**src/rtl/nes_clk_pkg.sv**
```systemverilog
// Shared types and default ratios for the NES clock-enable sequencer.
// The HALT/STEP debug control is built only when NES_CLK_STEP_EN is defined.
package nes_clk_pkg;

  typedef enum logic [1:0] {
    ST_RUN  = 2'd0,
    ST_HALT = 2'd1,
    ST_STEP = 2'd2
  } nes_clk_state_e;

  localparam int NES_PPU_DIV   = 4;
  localparam int NES_CPU_RATIO = 3;

  // Counter width for a modulo-n count; a 1-bit floor keeps n<=2 legal.
  function automatic int cnt_w(input int n);
    return (n <= 2) ? 1 : $clog2(n);
  endfunction

endpackage

```
**src/rtl/ce_mod_counter.sv**
```systemverilog
// Generic modulo-N counter: advances on adv, wraps N-1 -> 0.
// Exposes terminal-count and zero decodes of the registered count.
module ce_mod_counter
  import nes_clk_pkg::*;
#(
  parameter int N = 4,
  parameter int W = cnt_w(N)
) (
  input  logic clk,
  input  logic rst_n,
  input  logic adv,
  output logic tc,
  output logic zero
);

  logic [W-1:0] cnt_q, cnt_d;

  assign tc   = (cnt_q == W'(N - 1));
  assign zero = (cnt_q == '0);

  always_comb begin
    cnt_d = cnt_q;
    if (adv) cnt_d = tc ? '0 : cnt_q + W'(1);
  end

  always_ff @(posedge clk or negedge rst_n) begin
    if (!rst_n) cnt_q <= '0;
    else        cnt_q <= cnt_d;
  end

endmodule

```
**src/rtl/nes_clk_en.sv**
```systemverilog
// NES timing strobes (PPU dot / CPU cycle / APU) derived from a single clk.
// Define NES_CLK_STEP_EN to build the run/halt/single-step debug control.
module nes_clk_en
  import nes_clk_pkg::*;
#(
  parameter int PPU_DIV   = NES_PPU_DIV,
  parameter int CPU_RATIO = NES_CPU_RATIO,
  parameter int CNT_W     = 32
) (
  input  logic             clk,
  input  logic             rst_n,
  input  logic             halt,
  input  logic             step_req,
  output logic             ppu_ce,
  output logic             cpu_ce,
  output logic             apu_ce,
  output logic             halted,
  output logic             step_done,
  output logic [CNT_W-1:0] cpu_cycles
);

  if (PPU_DIV < 2)   begin : g_bad_div   $error("PPU_DIV must be >= 2");   end
  if (CPU_RATIO < 2) begin : g_bad_ratio $error("CPU_RATIO must be >= 2"); end

  logic adv;
  logic div_tc, div_zero;
  logic ph_tc, ph_zero;
  logic boundary;
  logic apu_ph_q, apu_ph_d;
  logic [CNT_W-1:0] cyc_q, cyc_d;

  ce_mod_counter #(.N(PPU_DIV)) u_div (
    .clk   (clk),
    .rst_n (rst_n),
    .adv   (adv),
    .tc    (div_tc),
    .zero  (div_zero)
  );

  ce_mod_counter #(.N(CPU_RATIO)) u_phase (
    .clk   (clk),
    .rst_n (rst_n),
    .adv   (ppu_ce),
    .tc    (ph_tc),
    .zero  (ph_zero)
  );

  assign boundary = div_zero && ph_zero;
  assign ppu_ce   = adv && div_tc;
  assign cpu_ce   = ppu_ce && ph_tc;
  assign apu_ce   = cpu_ce && apu_ph_q;

  always_comb begin
    apu_ph_d = apu_ph_q ^ cpu_ce;
    cyc_d    = cyc_q + {{(CNT_W-1){1'b0}}, cpu_ce};
  end

  always_ff @(posedge clk or negedge rst_n) begin
    if (!rst_n) begin
      apu_ph_q <= 1'b0;
      cyc_q    <= '0;
    end else begin
      apu_ph_q <= apu_ph_d;
      cyc_q    <= cyc_d;
    end
  end

  assign cpu_cycles = cyc_q;

`ifdef NES_CLK_STEP_EN
  nes_clk_state_e state_q, state_d;
  logic           halted_q, halted_d;

  always_ff @(posedge clk or negedge rst_n) begin
    if (!rst_n) begin
      state_q  <= ST_RUN;
      halted_q <= 1'b0;
    end else begin
      state_q  <= state_d;
      halted_q <= halted_d;
    end
  end

  // A halt only lands on a boundary, so a CPU cycle in flight always completes.
  always_comb begin
    state_d = state_q;
    case (state_q)
      ST_RUN:  if (halt && boundary) state_d = ST_HALT;
      ST_HALT: begin
        if (step_req)  state_d = ST_STEP;
        else if (!halt) state_d = ST_RUN;
      end
      ST_STEP: if (cpu_ce) state_d = halt ? ST_HALT : ST_RUN;
      default: state_d = ST_RUN;
    endcase
    halted_d = (state_d == ST_HALT);
  end

  always_comb begin
    adv = 1'b0;
    case (state_q)
      ST_RUN:  adv = !(halt && boundary);
      ST_STEP: adv = 1'b1;
      default: adv = 1'b0;
    endcase
  end

  assign step_done = (state_q == ST_STEP) && cpu_ce;
  assign halted    = halted_q;
`else
  logic unused_dbg;

  assign unused_dbg = halt ^ step_req;
  assign adv        = 1'b1;
  assign step_done  = 1'b0;
  assign halted     = 1'b0;
`endif

endmodule

```
**config.mk**
```make
export PLATFORM = ihp-sg13g2
export DESIGN_NAME = nes_clk_en
export DESIGN_NICKNAME = d
export VERILOG_FILES = /design/src/rtl/nes_clk_pkg.sv /design/src/rtl/ce_mod_counter.sv /design/src/rtl/nes_clk_en.sv
export SDC_FILE = /design/constraint.sdc
export NUM_CORES = 1
export LEC_CHECK = 0
export BUFFER_PORTS_ARGS = -buffer_cell sg13g2_buf_2
export CAP_MARGIN = 0
export CORE_UTILIZATION = 37
export CTS_BUF_LIST = sg13g2_buf_8 sg13g2_buf_16
export CTS_CLUSTER_DIAMETER = 40
export CTS_CLUSTER_SIZE = 6
export DETAILED_ROUTE_END_ITERATION = 16
export SETUP_SLACK_MARGIN = 0.5
export SYNTH_ARGS = -nofsm -noshare
export SYNTH_HDL_FRONTEND = slang
export SYNTH_HIERARCHICAL = 1
export SYNTH_SLANG_ARGS = --single-unit
export TNS_END_PERCENT = 20
```
**constraint.sdc**
```tcl
create_clock -name clk -period 1.5 [get_ports clk]
set_clock_uncertainty 0.05 [all_clocks]
set_input_delay 0.3 -clock clk [delete_from_list [all_inputs] [get_ports clk]]
set_output_delay 0.3 -clock clk [all_outputs]
set_load 0.01 [all_outputs]
```
=== Yosys cells after proc, flatten, opt, wreduce, memory -nomap -nowiden ===
Cells that the tools add are included.
Widths: inputs -> output; s select.

* Register bits after elaboration: 37
* Input bits: 4
* Word-level logic and storage cells: 14

* Multiplexer cells: 2
* Reduce and logical (&&, ||, !) cells: 2
* $add $sub $neg: 3
* Eq/ne operators: 2
* Bitwise operators: 1

{| class="wikitable"
|+ Operators with widths
! cell !! number
|-
| $add 32x1->32 || 1
|-
| $add 2x1->2 const B || 2
|-
| $eq 2x2->1 const B || 2
|-
| $mux 2 || 2
|-
| $logic_and 1x1->1 || 2
|-
| $xor 1x1->1 || 1
|}

=== Depth between registers and ports, before layout ===
Gate-level depths: netlist of the first run.

* Word-level depth: 3
* Gate-level depth with buffers: 6
* Depth with buffers taken out: 5

=== Cells and area by module ===
Netlist of the first run, hierarchy kept.

{| class="wikitable"
|+ By module, submodules not included
! module !! instances !! area an instance (um^2) !! cells each
|-
| nes_clk_en || 1 || 2770.6 || 133
|-
| ce_mod_counter (u_phase) || 1 || 161.5 || 8
|-
| ce_mod_counter (u_div) || 1 || 154.2 || 7
|}

=== Least setup slack after synthesis of the first run ===
Ideal clock, no wire load.

* Path type: reg2reg
* Start: register u_div.cnt_q[0]
* End: register cyc_q[16], in the netlist cpu_cycles[16]
* Library setup time: 124 ps
* Slack: 140 ps
* Required time: 1326 ps
* Path buffers: 1
* Stages on the path, launching flop included: 7
* Period minus slack after synthesis: 1360 ps
* Arrival time: 1186 ps
* Path through: dfrbpq_1 -> and2_1 -> nand4_1 -> or4_1 -> buf_4 -> nor3_1 -> xor2_1

* Longest elaborated chain between the ends: 3

{| class="wikitable"
|+ RTL lines
! element !! line !! text
|-
| start: declaration || ce_mod_counter.sv:16 || <nowiki>logic [W-1:0] cnt_q, cnt_d;</nowiki>
|-
| start signal: assignment || ce_mod_counter.sv:28 || <nowiki>else cnt_q <= cnt_d;</nowiki>
|-
| $eq 2x2->1 || ce_mod_counter.sv:18 || <nowiki>assign tc = (cnt_q == W'(N - 1));</nowiki>
|-
| via ppu_ce || nes_clk_en.sv:14 || <nowiki>output logic ppu_ce,</nowiki>
|-
| $logic_and 1x1->1 || nes_clk_en.sv:50 || <nowiki>assign cpu_ce = ppu_ce && ph_tc;</nowiki>
|-
| $add 32x1->32 || nes_clk_en.sv:55 || <nowiki>cyc_d = cyc_q + {{(CNT_W-1){1'b0}}, cpu_ce};</nowiki>
|-
| via cyc_d[16] || nes_clk_en.sv:30 || <nowiki>logic [CNT_W-1:0] cyc_q, cyc_d;</nowiki>
|-
| end signal: assignment || nes_clk_en.sv:64 || <nowiki>cyc_q <= cyc_d;</nowiki>
|-
| end: declaration || nes_clk_en.sv:30 ||
|}

The timed path passes the listed nets, and every way through them passes these cells.
A chain may end at the register's enable or synchronous reset.

=== Final worst setup path of the first run ===
* Start: register cyc_q[20], in the netlist cpu_cycles[20]
* End: register cyc_q[24], in the netlist cpu_cycles[24]

* Longest elaborated chain between the ends: 1

{| class="wikitable"
|+ RTL lines
! element !! line
|-
| $add 32x1->32 || nes_clk_en.sv:55
|-
| via cyc_d[24] || nes_clk_en.sv:30
|}

The timed path passes the listed nets, and every way through them passes these cells.

==> summary.md, run 1 <==
| Metric | Value |
|---|---|
| Outcome | completed |
| Fmax | 791 MHz |
| # port buffers | 36 |
| LEAKAGE | 270 nW |
| Vias | 1230 |
| Routed wire length per instance | 23.1 um |
| Peak supply drop | 5.96 mV |
| Register area | 0.00183 sq mm |
| Clock buffer depth | 2 |
| Initial antenna violation count | 0 |
| Max Cap Violations | 0 |
| Skew-Pair Late Insertion Delay | 0.17 ns |
| DIE WIDTH | 126 um |
| Worst Hold Class | reg2reg |
| Vias per cell | 5.37 |
| First drt pass iteration count | 4 |
| Diode count | 0 |
| Share of cells above drive strength 1 | 0.371 |
| Combinational fraction of design power | 0.090 |
| Tapcells | 0 |
| CTS tree | done |
| Final Hold Fails | 0 |
| Total clock buffers created by CTS | 9 |
| Total Die Area | 0.0159 sq mm |
| DRT Wirelength | 5.29 mm |
| Warnings from Yosys | 5 |
| Most frequent cells in the layout | buf_2 (41), dfrbpq_1 (26), buf_1 (24) |
| DR iter-0 viols | 59 |
| First-pass GRT wire length | 8.28 mm |
| # clock sinks | 37 |
| CTS hold repair buffers | 0 |
| RSZ-0062 raised after global routing | yes |
| Non-filler cells, final | 229 |
| Internal Power | 2.06 mW |
| Mapped Cells | 147 |
| # fillers | 434 |
| Final worst slack | 0.236 ns |
| PwrDens | 617 mW/mm^2 |
| Slew Limit Fails | 0 |
| Tcrit/Tclk final | 0.843 |
| CP Capture Type | register |
| Multi-input logic area | 0.00120 sq mm |
| Root buffer cell | buf_8 |
| Antenna Nets Post-Route | 0 |
| Sw frac | 0.170 |
| Sequential power share | 0.619 |
| Sw Pwr | 0.422 mW |
| Slew headroom | 0.912 |
| Setup Viol. Count Final | 0 |
| Pre-CTS WS | 0.118 ns |
| Largest net degree at the start of global routing | 9 |
| Number of max-fanout violations in the final report | 0 |
| Synth-to-layout area growth | 30.4% |
| # DRC | 0 |
| Max FO, Critical Path | 4 |
| Fin nets | 229 |
| Global Route Usage Sum | 0.0485 |
| Placed Instances | 192 |
| Std-Cell Rows | 23 |
| Core ar. | 0.00789 sq mm |
| GPL Wtd Cong | 0.496 |
| CP Data Required Time | 1.49 ns |
| Clk pwr share | 0.291 |
| WP data arrival | 1.25 ns |
| Fin util | 0.509 |
| Clk slew on worst S/H paths | 0.03 ns |
| Setup TNS | 0 ns |
| Die height | 126 um |
| Initial Util | 0.390 |
| Startpoint type of the worst setup path | register |
| Crit Path Class | reg2reg |
| Post-DP HPWL | 3.98 mm |
| Remaining global-route overflow | 0 |
| Total number of H-tree levels | 3 |
| Num ports | 41 |
| Syn Area/Cell | 20.9 sq um |
| Mapped cell area | 0.00308 sq mm |
| Tmin final | 1.26 ns |
| Least-Margin Pin Slew | 0.221 ns |
| Vias in the first global route | 1300 |
| Most common cell after layout, fill and taps aside | buf_2 |
-- metal layers --
layer   share of wire  track usage  vias to the layer above  wire length, um
Metal2           0.55        0.126                      548             2920
Metal3           0.44       0.0745                       10             2330
Metal4         0.0079            0                        0               42
Metal1              -            -                      672                -
Metal5              0            0                        -                0
-- path summary, 6_finish.rpt --
check,startpoint,slack (ns),to,cells after the start
min in group asynchronous,rst_n,0.30,cpu_cycles[5]$_DFF_PN0_,1
hold reg to reg,cpu_cycles[31]$_DFF_PN0_,0.22,cpu_cycles[31]$_DFF_PN0_,1
setup / recovery,cpu_cycles[20]$_DFF_PN0_,0.24,cpu_cycles[24]$_DFF_PN0_,6
hold / removal,cpu_cycles[31]$_DFF_PN0_,0.22,cpu_cycles[31]$_DFF_PN0_,1
setup reg to reg,cpu_cycles[20]$_DFF_PN0_,0.24,cpu_cycles[24]$_DFF_PN0_,6
max in group asynchronous,rst_n,0.81,cpu_cycles[1]$_DFF_PN0_,2
-- power groups by stage --
stage	logic [mW]	registers, mW	clock network (mW)
finish	0.223	1.53	0.722
global route	0.248	1.55	0.782
CTS	0.222	1.53	0.733
detailed placement	0.193	1.56	0
global placement	0.186	1.55	0
floorplan	0.111	1.55	0
-- layout make-up --
type | instances | area share
sequential | 37 | 0.456
multi-input combinational | 93 | 0.299
timing repair buffer | 70 | 0.163
clock buffer | 9 | 0.0529
inverter | 10 | 0.0136
clock inverter | 6 | 0.00813
tie | 4 | 0.00723
-- critical path: stages, from the launching register on --
cell	delay (ns)
dfrbpq_1	0.22
nand4_1	0.15
or4_2	0.31
buf_2	0.10
buf_2	0.08
nor3_2	0.09
xor2_1	0.12
-- timing repair --
item                                    4_1_cts  5_1_grt
gates resized for setup                      10        9
cloned                                        0        0
pin swaps                                    12       15
endpoints found under the setup margin       29       28
setup buffers                                12       10
-- stage by stage --
step	total power [mW]	hold WS, ns	area, sq um
after floorplan	1.66	0.209	3180
after global placement	1.74	0.210	3510
after detailed placement	1.75	0.209	3510
after CTS	2.49	0.218	3920
after global routing	2.58	0.251	4020
final	2.48	0.223	4020
-- state kept, by name, indices dropped and copies added, names as in the netlist --
name	cells
apu_ph_q	1
u_div/cnt_q	2
cpu_cycles	32
u_phase/cnt_q	2
(Power assumes the default switching activity.)
==> run 2, diff against run 1 <==
==> constraint.sdc (replaced) <==
create_clock -name clk -period 1.2 [get_ports clk]
set_clock_uncertainty 0.05 [all_clocks]
set_input_delay 0.24 -clock clk [delete_from_list [all_inputs] [get_ports clk]]
set_output_delay 0.24 -clock clk [all_outputs]
set_load 0.01 [all_outputs]
==> summary.md, run 2 (synthesis results as in run 1) <==
| Metric | Value |
|---|---|
| First drt pass iteration count | 4 |
| CTS tree | done |
| Setup Viol. Count Final | 9 |
| DR iter-0 viols | 67 |
| Most common cell after layout, fill and taps aside | buf_8 |
| Total number of H-tree levels | 3 |
| # port buffers | 36 |
| Failing checks | setup timing |
| Max Cap Violations | 0 |
| DIE WIDTH | 126 um |
| Final worst slack | -0.0314 ns |
| Slew headroom | 0.926 |
| Post-DP HPWL | 4.08 mm |
| Num ports | 41 |
| # clock sinks | 37 |
| Slew Limit Fails | 0 |
| Clk slew on worst S/H paths | 0.03 ns |
| Diode count | 0 |
| CP Capture Type | register |
| Worst Hold Class | reg2reg |
| Routed wire length per instance | 24.0 um |
| Fin util | 0.632 |
| First-pass GRT wire length | 9.35 mm |
| Vias | 1324 |
| DRT Wirelength | 6.11 mm |
| Non-filler cells, final | 254 |
| Crit Path Class | reg2reg |
| Core ar. | 0.00789 sq mm |
| Share of cells above drive strength 1 | 0.551 |
| Outcome | finished, violations left |
| Max FO, Critical Path | 8 |
| Number of max-fanout violations in the final report | 0 |
| # DRC | 0 |
| Total Die Area | 0.0159 sq mm |
| Tmin final | 1.23 ns |
| CP Data Required Time | 1.19 ns |
| Metal2 global-route usage | 0.149 |
| Placed Instances | 215 |
| Std-Cell Rows | 23 |
| LEAKAGE | 233 nW |
| WP data arrival | 1.22 ns |
| RSZ-0062 raised after global routing | yes |
| Root buffer cell | buf_8 |
| Remaining global-route overflow | 0 |
| Largest net degree at the start of global routing | 9 |
| Metal4 Track Usage GR | 0 |
| GPL Wtd Cong | 0.491 |
| Fmax | 812 MHz |
| Tapcells | 0 |
| Post-route cell area | 0.00499 sq mm |
| Most frequent cells in the layout | buf_8 (54), dfrbpq_2 (29), xnor2_1 (23), buf_2 (23), buf_1 (23) |
| Die height | 126 um |
| Startpoint type of the worst setup path | register |
| Global Route Usage Sum | 0.0540 |
| Vias in the first global route | 1432 |
| Final Hold Fails | 0 |
| Initial antenna violation count | 0 |
| Grt Metal3 use | 0.0764 |
| Vias per cell | 5.21 |
| Least-Margin Pin Slew | 0.185 ns |
| Total clock buffers created by CTS | 9 |
| Peak supply drop | 15.4 mV |
| Fin nets | 254 |
| Skew-Pair Late Insertion Delay | 0.17 ns |
| Clock buffer depth | 2 |
| Synth-to-layout area growth | 62.0% |
| # fillers | 401 |
| DP Area | 0.00374 sq mm |
| PwrDens | 703 mW/mm^2 |
| Tcrit/Tclk final | 1.03 |
| Antenna Nets Post-Route | 0 |
| Initial Util | 0.390 |
| Max reg flops | 32 |
| Pre-CTS WS | -0.0359 ns |
| GR peak layer | Metal2 |
-- run 2: what timing repair did --
item / 4_1_cts / 5_1_grt
setup buffers: 16 / 8
pin swaps: 28 / 21
gates resized for setup: 93 / 21
cloned: 0 / 0
hold buffers: 0 / 0
endpoints found under the setup margin: 73 / 89
-- run 2: worst max-delay path: stages, from the launching register on --
cell and delay [ns]:
dfrbpq_2 0.18, nor2b_2 0.11, nand4_1 0.13, buf_4 0.12, or3_1 0.16, buf_8 0.10, nor4_2 0.12, xor2_1 0.13
-- run 2: worst paths after layout --
path,depth (start not counted),to,slack (ns),from
max,7,cpu_cycles[30]$_DFF_PN0_,-0.03,u_phase/cnt_q[1]$_DFFE_PN0P_
min,1,cpu_cycles[27]$_DFF_PN0_,0.23,cpu_cycles[27]$_DFF_PN0_
max reg2reg,7,cpu_cycles[30]$_DFF_PN0_,-0.03,u_phase/cnt_q[1]$_DFFE_PN0P_
min reg2reg,1,cpu_cycles[27]$_DFF_PN0_,0.23,cpu_cycles[27]$_DFF_PN0_
max in group asynchronous,3,cpu_cycles[29]$_DFF_PN0_,0.55,rst_n
min in group asynchronous,1,cpu_cycles[22]$_DFF_PN0_,0.30,rst_n
-- run 2: final cells by class --
type / instances / area [sq um] / share of cell area
Sequential cell: 37 / 1870 / 0.374
Timing Repair Buffer: 95 / 1560 / 0.312
Multi-Input combinational cell: 93 / 1240 / 0.248
Clock buffer: 9 / 212 / 0.0426
Inverter: 10 / 56.2 / 0.0113
Clock inverter: 6 / 32.7 / 0.00655
Tie cell: 4 / 29.0 / 0.00582
-- run 2: routing by layer --
metal   part of all wire  wire (um)
Metal5                 0          0
Metal4            0.0079         48
Metal3              0.39       2370
Metal2              0.60       3690
-- run 2: power breakdown --
part	switching [mW]	internal (mW)
clock network	0.337	0.565
registers	0.0529	1.86
logic	0.238	0.451
total	0.628	2.88
-- run 2: per-stage QoR --
stage / setup TNS (ns) / total power, mW / hold WS, ns
after floorplan: -0.214 / 2.08 / 0.209
after global placement: 0 / 2.21 / 0.210
after detailed placement: -0.0632 / 2.23 / 0.222
after CTS: -0.0283 / 3.44 / 0.229
after global routing: -2.01 / 3.63 / 0.242
final: -0.179 / 3.51 / 0.230
